--- config.mk ---
export PLATFORM = ihp-sg13g2
export DESIGN_NAME = adc_capture_ctrl
export DESIGN_NICKNAME = d
export VERILOG_FILES = /design/src/rtl/adc_pkg.sv /design/src/rtl/adc_sample_fifo.sv /design/src/rtl/adc_capture_ctrl.sv
export SDC_FILE = /design/constraint.sdc
export NUM_CORES = 1
export LEC_CHECK = 0
export ABC_AREA = 0
export BUFFER_PORTS_ARGS = -buffer_cell sg13g2_buf_2
export CAP_MARGIN = 20
export CORE_MARGIN = 20
export CORE_UTILIZATION = 55
export CTS_BUF_LIST = sg13g2_buf_8 sg13g2_buf_16
export CTS_CLUSTER_SIZE = 4
export DETAILED_ROUTE_END_ITERATION = 16
export PLACE_DENSITY = 0.83
export RECOVER_POWER = 50
export SYNTH_ARGS = -nofsm -noshare
export SYNTH_HDL_FRONTEND = slang
export SYNTH_SLANG_ARGS = --single-unit
--- constraint.sdc ---
create_clock -name CLK -period 3.23 [get_ports CLK]
set_clock_uncertainty 0.05 [all_clocks]
set_input_delay 0.4845 -clock CLK [delete_from_list [all_inputs] [get_ports CLK]]
set_output_delay 0.4845 -clock CLK [all_outputs]
set_load 0.05 [all_outputs]
--- src/rtl/adc_pkg.sv ---
// Shared types and default sizes for the ADC capture controller.
package adc_pkg;

  localparam int unsigned ADC_WORD_SIZE  = 8;
  localparam int unsigned ADC_FIFO_DEPTH = 8;

  typedef enum logic [2:0] {
    IDLE,
    ADC_RST,
    TRIG,
    WAIT_VALID,
    CAPTURE
  } adc_state_t;

endpackage

--- src/rtl/adc_sample_fifo.sv ---
// Synchronous show-ahead sample FIFO; a pop and a push in the same cycle both
// take effect, so a full FIFO still accepts a push alongside a pop.
module adc_sample_fifo
  import adc_pkg::*;
#(
  parameter int unsigned WIDTH = ADC_WORD_SIZE,
  parameter int unsigned DEPTH = ADC_FIFO_DEPTH
) (
  input  logic                     clk,
  input  logic                     rst,
  input  logic                     push_i,
  input  logic                     pop_i,
  input  logic [WIDTH-1:0]         data_i,
  output logic [WIDTH-1:0]         data_o,
  output logic [$clog2(DEPTH):0]   count_o,
  output logic                     empty_o,
  output logic                     full_o
);

  localparam int unsigned PTR_W = $clog2(DEPTH);
  localparam int unsigned CNT_W = PTR_W + 1;

  logic [WIDTH-1:0] mem_q [DEPTH];
  logic [PTR_W-1:0] wr_ptr_q, wr_ptr_d;
  logic [PTR_W-1:0] rd_ptr_q, rd_ptr_d;
  logic [CNT_W-1:0] count_q, count_d;
  logic             do_push, do_pop;

  assign do_pop  = pop_i && (count_q != '0);
  assign do_push = push_i && ((count_q != CNT_W'(DEPTH)) || do_pop);

  // Pointers wrap naturally since DEPTH is a power of two.
  always_comb begin
    wr_ptr_d = wr_ptr_q;
    rd_ptr_d = rd_ptr_q;
    count_d  = count_q;
    if (do_push) wr_ptr_d = wr_ptr_q + PTR_W'(1);
    if (do_pop)  rd_ptr_d = rd_ptr_q + PTR_W'(1);
    count_d = count_q + CNT_W'(do_push) - CNT_W'(do_pop);
  end

  always_ff @(posedge clk or posedge rst) begin
    if (rst) begin
      wr_ptr_q <= '0;
      rd_ptr_q <= '0;
      count_q  <= '0;
    end else begin
      wr_ptr_q <= wr_ptr_d;
      rd_ptr_q <= rd_ptr_d;
      count_q  <= count_d;
    end
  end

  always_ff @(posedge clk) begin
    if (do_push) mem_q[wr_ptr_q] <= data_i;
  end

  assign data_o  = mem_q[rd_ptr_q];
  assign count_o = count_q;
  assign empty_o = (count_q == '0);
  assign full_o  = (count_q == CNT_W'(DEPTH));

endmodule

--- src/rtl/adc_capture_ctrl.sv ---
// Host-side controller for the external 8-bit ADC: runs one trigger/DVALID
// handshake per start request and stores the captured word in a sample FIFO.
module adc_capture_ctrl
  import adc_pkg::*;
#(
  parameter int unsigned WORD_SIZE   = ADC_WORD_SIZE,
  parameter int unsigned FIFO_DEPTH  = ADC_FIFO_DEPTH,
  parameter int unsigned TRIG_CYCLES = 2,
  parameter int unsigned RST_CYCLES  = 4,
  parameter int unsigned TIMEOUT     = 500,
  parameter int unsigned IRQ_THRESH  = 1
) (
  input  logic                         CLK,
  input  logic                         RST,
  input  logic                         start_i,
  input  logic                         adc_rst_req_i,
  input  logic                         clr_status_i,
  input  logic                         rd_en_i,
  input  logic [WORD_SIZE-1:0]         adc_data_i,
  input  logic                         adc_dvalid_i,
  input  logic                         adc_busy_i,
  output logic                         adc_trigger_o,
  output logic                         adc_reset_o,
  output logic [WORD_SIZE-1:0]         rd_data_o,
  output logic [$clog2(FIFO_DEPTH):0]  fifo_count_o,
  output logic                         fifo_empty_o,
  output logic                         fifo_full_o,
  output logic                         busy_o,
  output logic                         timeout_o,
  output logic                         overflow_o,
  output logic                         irq_o
);

  localparam int unsigned CNT_MAX = (TIMEOUT > RST_CYCLES)
                                    ? ((TIMEOUT > TRIG_CYCLES) ? TIMEOUT : TRIG_CYCLES)
                                    : ((RST_CYCLES > TRIG_CYCLES) ? RST_CYCLES : TRIG_CYCLES);
  localparam int unsigned CNT_W   = $clog2(CNT_MAX + 1);
  localparam int unsigned FCNT_W  = $clog2(FIFO_DEPTH) + 1;

  adc_state_t           state_q, state_d;
  logic [CNT_W-1:0]     cnt_q, cnt_d;
  logic [WORD_SIZE-1:0] data_q, data_d;
  logic                 trig_q, trig_d;
  logic                 arst_q, arst_d;
  logic                 busy_q, busy_d;
  logic                 timeout_q, timeout_d;
  logic                 overflow_q, overflow_d;
  logic                 irq_q, irq_d;
  logic                 push;
  logic                 timeout_set;
  logic                 overflow_set;

  // BUSY from the ADC is status only; nothing in the handshake waits on it.
  logic unused_adc_busy;
  assign unused_adc_busy = adc_busy_i;

  always_comb begin
    state_d      = state_q;
    cnt_d        = cnt_q;
    data_d       = data_q;
    push         = 1'b0;
    timeout_set  = 1'b0;
    overflow_set = 1'b0;
    case (state_q)
      IDLE: begin
        cnt_d = '0;
        if (adc_rst_req_i)  state_d = ADC_RST;
        else if (start_i)   state_d = TRIG;
      end
      ADC_RST: begin
        if (cnt_q == CNT_W'(RST_CYCLES - 1)) begin
          state_d = IDLE;
          cnt_d   = '0;
        end else begin
          cnt_d = cnt_q + CNT_W'(1);
        end
      end
      TRIG: begin
        if (cnt_q == CNT_W'(TRIG_CYCLES - 1)) begin
          state_d = WAIT_VALID;
          cnt_d   = '0;
        end else begin
          cnt_d = cnt_q + CNT_W'(1);
        end
      end
      WAIT_VALID: begin
        // DVALID on the last count still wins over the timeout.
        if (adc_dvalid_i) begin
          data_d  = adc_data_i;
          state_d = CAPTURE;
          cnt_d   = '0;
        end else if (cnt_q == CNT_W'(TIMEOUT - 1)) begin
          timeout_set = 1'b1;
          state_d     = IDLE;
          cnt_d       = '0;
        end else begin
          cnt_d = cnt_q + CNT_W'(1);
        end
      end
      CAPTURE: begin
        // A same-cycle pop frees a slot before the write lands.
        if (!fifo_full_o || rd_en_i) push = 1'b1;
        else                         overflow_set = 1'b1;
        state_d = IDLE;
      end
      default: state_d = IDLE;
    endcase

    trig_d     = (state_d == TRIG);
    arst_d     = (state_d == ADC_RST);
    busy_d     = (state_d != IDLE);
    timeout_d  = timeout_set  | (timeout_q  & ~clr_status_i);
    overflow_d = overflow_set | (overflow_q & ~clr_status_i);
    irq_d      = (fifo_count_o >= FCNT_W'(IRQ_THRESH)) | timeout_q | overflow_q;
  end

  always_ff @(posedge CLK or posedge RST) begin
    if (RST) begin
      state_q    <= IDLE;
      cnt_q      <= '0;
      data_q     <= '0;
      trig_q     <= 1'b0;
      arst_q     <= 1'b0;
      busy_q     <= 1'b0;
      timeout_q  <= 1'b0;
      overflow_q <= 1'b0;
      irq_q      <= 1'b0;
    end else begin
      state_q    <= state_d;
      cnt_q      <= cnt_d;
      data_q     <= data_d;
      trig_q     <= trig_d;
      arst_q     <= arst_d;
      busy_q     <= busy_d;
      timeout_q  <= timeout_d;
      overflow_q <= overflow_d;
      irq_q      <= irq_d;
    end
  end

  adc_sample_fifo #(
    .WIDTH (WORD_SIZE),
    .DEPTH (FIFO_DEPTH)
  ) u_fifo (
    .clk     (CLK),
    .rst     (RST),
    .push_i  (push),
    .pop_i   (rd_en_i),
    .data_i  (data_q),
    .data_o  (rd_data_o),
    .count_o (fifo_count_o),
    .empty_o (fifo_empty_o),
    .full_o  (fifo_full_o)
  );

  assign adc_trigger_o = trig_q;
  assign adc_reset_o   = arst_q;
  assign busy_o        = busy_q;
  assign timeout_o     = timeout_q;
  assign overflow_o    = overflow_q;
  assign irq_o         = irq_q;

endmodule

==> results.cfg, run 1 <==
[floorplan]
die_w_um = 165
taps = 0
initial_utilization_pct = 57.2
num_rows = 32
ios = 36
dieArea_um2 = 27300
die_h_um = 165
fp.coreArea_um2 = 15100

[global_routing]
grt_max_degree = 17
grt-ovfl-total = 0
grt_pass1_vias = 3083
grtUsageTotal_pct = 7.05
grt_antenna_before_repair = 0
grt_pass1_wl_um = 21200

[sta]
max_slew_margin_pct = 81.7
post-route-period-util_pct = 63.9
layout_min_cycle_time_ns = 2.06
drv_slew = 0
drv_fanout = 1
rsz0062_at_grt = false
holdWs_ns = 0.264
fmax_mhz = 485
worst_slew_pin_slew_ns = 0.460
tns_ns = 0
setup_viol = 0
worst_slack_ns = 1.17
final_hold_viol_count = 0

[yosys]
syn_inst = 365
syn_avg_cell_area_um2 = 23.7
ys_ff_latch = 100
synth_common_cells = dfrbpq_1, mux2_1, buf_1, nand2_1
synth_area_leaders = dfrbpq_1, mux2_1, mux4_1, buf_1, nand2_1
ys_seq_area_share_pct = 56.7
yosysMostFrequentCell = dfrbpq_1
yosysUniqueCellTypes = 34
synth_area_um2 = 8640
ys_warn_count = 1
yosysTopAreaCell = dfrbpq_1
netlist.area_leader.share_pct = 56.7
ys.flop_type = dfrbpq_1

[cts]
cts_hold_buf = 0
ctsResizeCount = 0
clockBufferDepth = 2
cts.sinks = 100
path_clk_slew_ns = 0.03
cts_root_buffer = buf_8
post-cts-setup-buffer-count = 0
cts_tree = done
clk_latency_ns = 0.29
h-tree-depth = 4
cts_buffers = 17

[layout]
area_growth_pct = 15.5
drive_gt1_share_pct = 9.17
nFillCells = 675
stdcell_area_um2 = 9980
fin_nets = 486
diodes = 0

[detailed_routing]
drt_wl_total_um = 13600
vias = 2894
vias_per_cell = 6.03
drt-wirelength-per-cell_um = 28.4
drt_iter0_markers = 130
drc = 0
ant_nets = 0
drt_first_pass_iters = 4

[power]
power_frac_clock_pct = 33.7
p_sw_uw = 595
p_leak_uw = 0.387
irDropWorstVdd_uv = 4580
switching_share_pct = 17.8
power_frac_seq_pct = 52.0
p_int_uw = 2740
combinationalPowerShare_pct = 14.3
power_density_nw_per_um2 = 335

[critical_path]
cp-start-kind = flip-flop
cp.required_ns = 2.70
cp_max_fo = 8
endpoint_kind = output port
cp.arrival_ns = 1.53
critPathKind = reg2out

[flow_run]
cap_violations = 0

[status]
violations = fanout limit
status = finished, violations left

[place]
io_buffers = 34
place_ws_ns = 1.47
placed_area_um2 = 9210
hpwlAfterDp_um = 9500
globalplace.congestion = 0.527

[worst_hold_path]
min_path_type = reg2reg
## final timing paths
kind                               startpoint                  to  slack (ns)  cells after the start
max                        u_fifo.rd_ptr_q[0]        rd_data_o[5]        1.17                      4
min                        u_fifo.rd_ptr_q[1]  u_fifo.rd_ptr_q[1]        0.26                      1
max reg2reg                        state_q[0]  u_fifo.mem_q[3][1]        1.43                      5
max in group asynchronous                 RST           data_q[3]        2.19                      4
min reg2reg                u_fifo.rd_ptr_q[1]  u_fifo.rd_ptr_q[1]        0.26                      1
min in group asynchronous                 RST               irq_o        0.42                      2
## cell families after synthesis
family          share of synthesized area (%)
mux                                      24.1
compound gates                           2.42
buf+inv                                  4.75
xor+xnor                                 2.02
simple gates                             9.94
other cells                            0.0840
flops                                    56.7
## layout by cell type, fill, tap and decap left out, types with 5 or more instances in the layout
| master | n |
|---|---|
| and2_1 | 6 |
| nand3_1 | 5 |
| o21ai_1 | 12 |
| buf_1 | 33 |
| nor3_1 | 11 |
| dfrbpq_1 | 100 |
| nand2b_1 | 6 |
| buf_16 | 16 |
| xor2_1 | 7 |
| buf_2 | 25 |
| nor2b_1 | 6 |
| a21oi_1 | 7 |
| inv_1 | 20 |
| tiehi | 64 |
| mux2_1 | 81 |
| xnor2_1 | 5 |
| mux4_1 | 16 |
| nor2_1 | 17 |
| nand2_1 | 18 |
## registers in the layout, summed over array words and instances (netlist names)
signal	cells
irq_o	1
adc_trigger_o	1
adc_reset_o	1
overflow_o	1
data_q	8
cnt_q	9
u_fifo.mem_q	64
u_fifo.count_o	4
timeout_o	1
state_q	3
u_fifo.wr_ptr_q	3
u_fifo.rd_ptr_q	3
busy_o	1
## area by class of cell
class	count	area, µm²	share of cell area, %
Clock buffer	17	749	7.51
Clock inverter	12	65.3	0.655
Inverter	8	43.5	0.436
Multi-Input combinational cell	221	3290	33.0
Sequential cell	100	4900	49.1
Tie cell	64	464	4.65
Timing Repair Buffer	58	466	4.67
## critical path, cell delays in order (launching register included)
cell,delay [ns]
dfrbpq_1,0.23
buf_1,0.38
mux4_1,0.34
mux2_1,0.14
buf_2,0.15
## power by group through the flow
stage          Clock, µW  Sequential [µW]  Combinational [µW]
2_1_floorplan          0             1760                 397
3_3_place_gp           0             1750                 472
3_5_place_dp           0             1750                 480
4_1_cts             1140             1740                 482
5_1_grt             1180             1740                 497
6_report            1120             1740                 479
## metrics by stage
stage               power [µW]  util [%]  instances
floorplan                 2160         -        428
global placement          2220      61.0        451
detailed placement        2230      61.0        451
CTS                       3360      66.4        480
global route              3420      66.1        480
finish                    3340      66.1        480
## metal layers
| metal | global-route usage, % | wire (µm) | up-vias | share of wire, % |
|---|---|---|---|---|
| Metal1 | - | - | 1531 | - |
| Metal5 | 0 | 0 | - | 0 |
| Metal3 | 10.6 | 5730 | 28 | 42 |
| Metal4 | 0 | 93 | 0 | 0.68 |
| Metal2 | 18.5 | 7800 | 1335 | 57 |
(Power assumes the default switching activity.)
==> inputs of run 2 (changes only) <==
--- a/config.mk
+++ b/config.mk
@@ -5,11 +5,11 @@
 export SDC_FILE = /design/constraint.sdc
 export NUM_CORES = 1
 export LEC_CHECK = 0
-export ABC_AREA = 0
+export ABC_AREA = 1
 export BUFFER_PORTS_ARGS = -buffer_cell sg13g2_buf_2
 export CAP_MARGIN = 20
 export CORE_MARGIN = 20
-export CORE_UTILIZATION = 55
+export CORE_UTILIZATION = 53
 export CTS_BUF_LIST = sg13g2_buf_8 sg13g2_buf_16
 export CTS_CLUSTER_SIZE = 4
 export DETAILED_ROUTE_END_ITERATION = 16
==> constraint.sdc (replaced) <==
create_clock -name CLK -period 1.65 [get_ports CLK]
set_clock_uncertainty 0.05 [all_clocks]
set_input_delay 0.2475 -clock CLK [delete_from_list [all_inputs] [get_ports CLK]]
set_output_delay 0.2475 -clock CLK [all_outputs]
set_load 0.05 [all_outputs]
==> results.cfg, run 2 <==
[sta]
final_hold_viol_count = 0
max_slew_margin_pct = 83.0
post-route-period-util_pct = 95.4
worst_slew_pin_slew_ns = 0.425
layout_min_cycle_time_ns = 1.57
setup_viol = 0
fmax_mhz = 636
drv_fanout = 1
rsz0062_at_grt = true
drv_slew = 0

[layout]
reg_top3 = u_fifo.mem_q: 64 flops, cnt_q: 9 flops, data_q: 8 flops
nFillCells = 699
final_cell_mix = dfrbpq_1, nand2_1, inv_1
final_common_cell = dfrbpq_1
stdcell_area_um2 = 10100
diodes = 0
fin_nets = 659
area_growth_pct = 19.6
top_register = u_fifo.mem_q
drive_gt1_share_pct = 10.3
largest_reg_flops = 64
fin_util_pct = 66.5

[critical_path]
r2r_start = u_fifo.count_o[2]
critPathMostFrequentCell = buf_4
cp_cell_sequence = inv_2 > nor2_2 > buf_4 > a22oi_1 > nand3_1 > nor2b_1 > buf_4
slowest_stage = dfrbpq_1
crit_path_max_incr_delay_ns = 0.24
cp_max_fo = 7
endpoint_kind = output port
cp-start-kind = flip-flop
cp-startpoint = u_fifo.rd_ptr_q[1]
cp.arrival_ns = 1.28
cp.required_ns = 1.35
critPathKind = reg2out

[yosys]
ys_seq_area_share_pct = 57.7
yosysTopAreaCell = dfrbpq_1
yosysMostFrequentCell = dfrbpq_1
netlist.area_leader.share_pct = 57.7
synth_area_um2 = 8490
ys_warn_count = 1
ys.flop_type = dfrbpq_1
yosysUniqueCellTypes = 29
synth_area_leaders = dfrbpq_1, o21ai_1, nand2_1, a21oi_1, nor2_1
syn_inst = 508
ys_ff_latch = 100
syn_avg_cell_area_um2 = 16.7
synth_common_cells = dfrbpq_1, nand2_1, o21ai_1, inv_1, a21oi_1

[cts]
path_clk_slew_ns = 0.03
cts_tree = done
h-tree-depth = 4
cts.sinks = 100
cts_buffers = 17
clk_latency_ns = 0.29
cts_hold_buf = 0
clockBufferDepth = 2
cts_root_buffer = buf_8

[place]
io_buffers = 34
placed_area_um2 = 9270
globalplace.congestion = 0.480
hpwlAfterDp_um = 11600

[detailed_routing]
drt_wl_total_um = 15100
drt_first_pass_iters = 4
drc = 0
vias = 3784
drt-wirelength-per-cell_um = 23.1
ant_nets = 0
vias_per_cell = 5.79
drt_iter0_markers = 268

[global_routing]
grtUsageTotal_pct = 7.58
grt_pass1_vias = 3783
grt-ovfl-total = 0
grt_pass1_wl_um = 24200
grt_antenna_before_repair = 0
grt_max_degree = 17

[status]
status = finished, violations left
violations = fanout limit

[worst_hold_path]
min_path_type = in2reg
hp-start = clr_status_i

[floorplan]
initial_utilization_pct = 55.6
die_w_um = 167
fp.coreArea_um2 = 15300
die_h_um = 167
num_rows = 32
ios = 36
taps = 0
dieArea_um2 = 27700

[power]
power_density_nw_per_um2 = 877
p_leak_uw = 0.392
irDropWorstVdd_uv = 15600

[flow_run]
cap_violations = 0
==> run 2: worst paths after layout <==
kind | to | slack (ns) | cells after the start
hold / removal | overflow_o | 0.07 | 2
hold reg to reg | u_fifo.mem_q[4][3] | 0.24 | 2
setup reg to reg | u_fifo.mem_q[3][0] | 0.15 | 9
max in group asynchronous | data_q[5] | 0.93 | 3
setup / recovery | rd_data_o[6] | 0.08 | 7
min in group asynchronous | u_fifo.wr_ptr_q[2] | 0.30 | 2
==> run 2: report_power, final <==
part / switching (µW) / internal [µW]
Sequential: 300 / 4110
Combinational: 1550 / 779
Clock: 694 / 1470
==> run 2: area by class of cell <==
class                      count  area [µm²]  share of cell area (%)
clock buffer                  17         749                    7.38
clock inverter                12        65.3                   0.644
tie                           64         464                    4.58
multi-input combinational    326        2950                    29.0
timing repair buffer          73         671                    6.61
sequential                   100        4900                    48.3
inverter                      61         350                    3.45
==> run 2: metrics by stage <==
stage	total power (µW)	setup slack (ns)	std cells	setup TNS (ns)	hold slack, ns
6_report	8900	0.0766	653	0	0.0674
3_5_place_dp	6620	0.185	622	0	0.233
2_1_floorplan	5940	0.255	571	0	0.216
3_3_place_gp	6520	0.234	622	0	0.228
4_1_cts	8900	0.00350	651	0	0.0457
5_1_grt	9310	-0.0210	653	-0.0210	0.0546
==> run 2: critical path, delay by kind of cell, from the launching register on <==
| family | cells | cell delay, ns |
|---|---|---|
| AO/OA/AOI/OAI | 1 | 0.09 |
| buffers and inverters | 3 | 0.36 |
| flip-flops | 1 | 0.24 |
| AND/OR/NAND/NOR | 3 | 0.30 |
==> run 2: per-layer routing <==
| layer | track usage, % | wire length (µm) | vias up |
|---|---|---|---|
| Metal5 | 0 | 0 | - |
| Metal4 | 0.227 | 825 | 0 |
| Metal3 | 11.0 | 6080 | 111 |
| Metal2 | 20.3 | 8150 | 1683 |
| Metal1 | - | - | 1990 |
==> run 2: cell families after synthesis <==
group                     count (synthesis)  share of synthesized area, %
AOI/OAI and AO/OA                       134                          15.3
xor gates and xnor gates                 11                          1.88
DFF                                     100                          57.7
other                                     1                        0.0855
buffers and inverters                    81                          7.29
and+or+nand+nor                         181                          17.7
==> run 2: timing repair <==
item,4_1_cts,5_1_grt
endpoints found under the setup margin,8,8
setup buffers,0,2
gates resized for setup,13,11
pin swaps,1,2
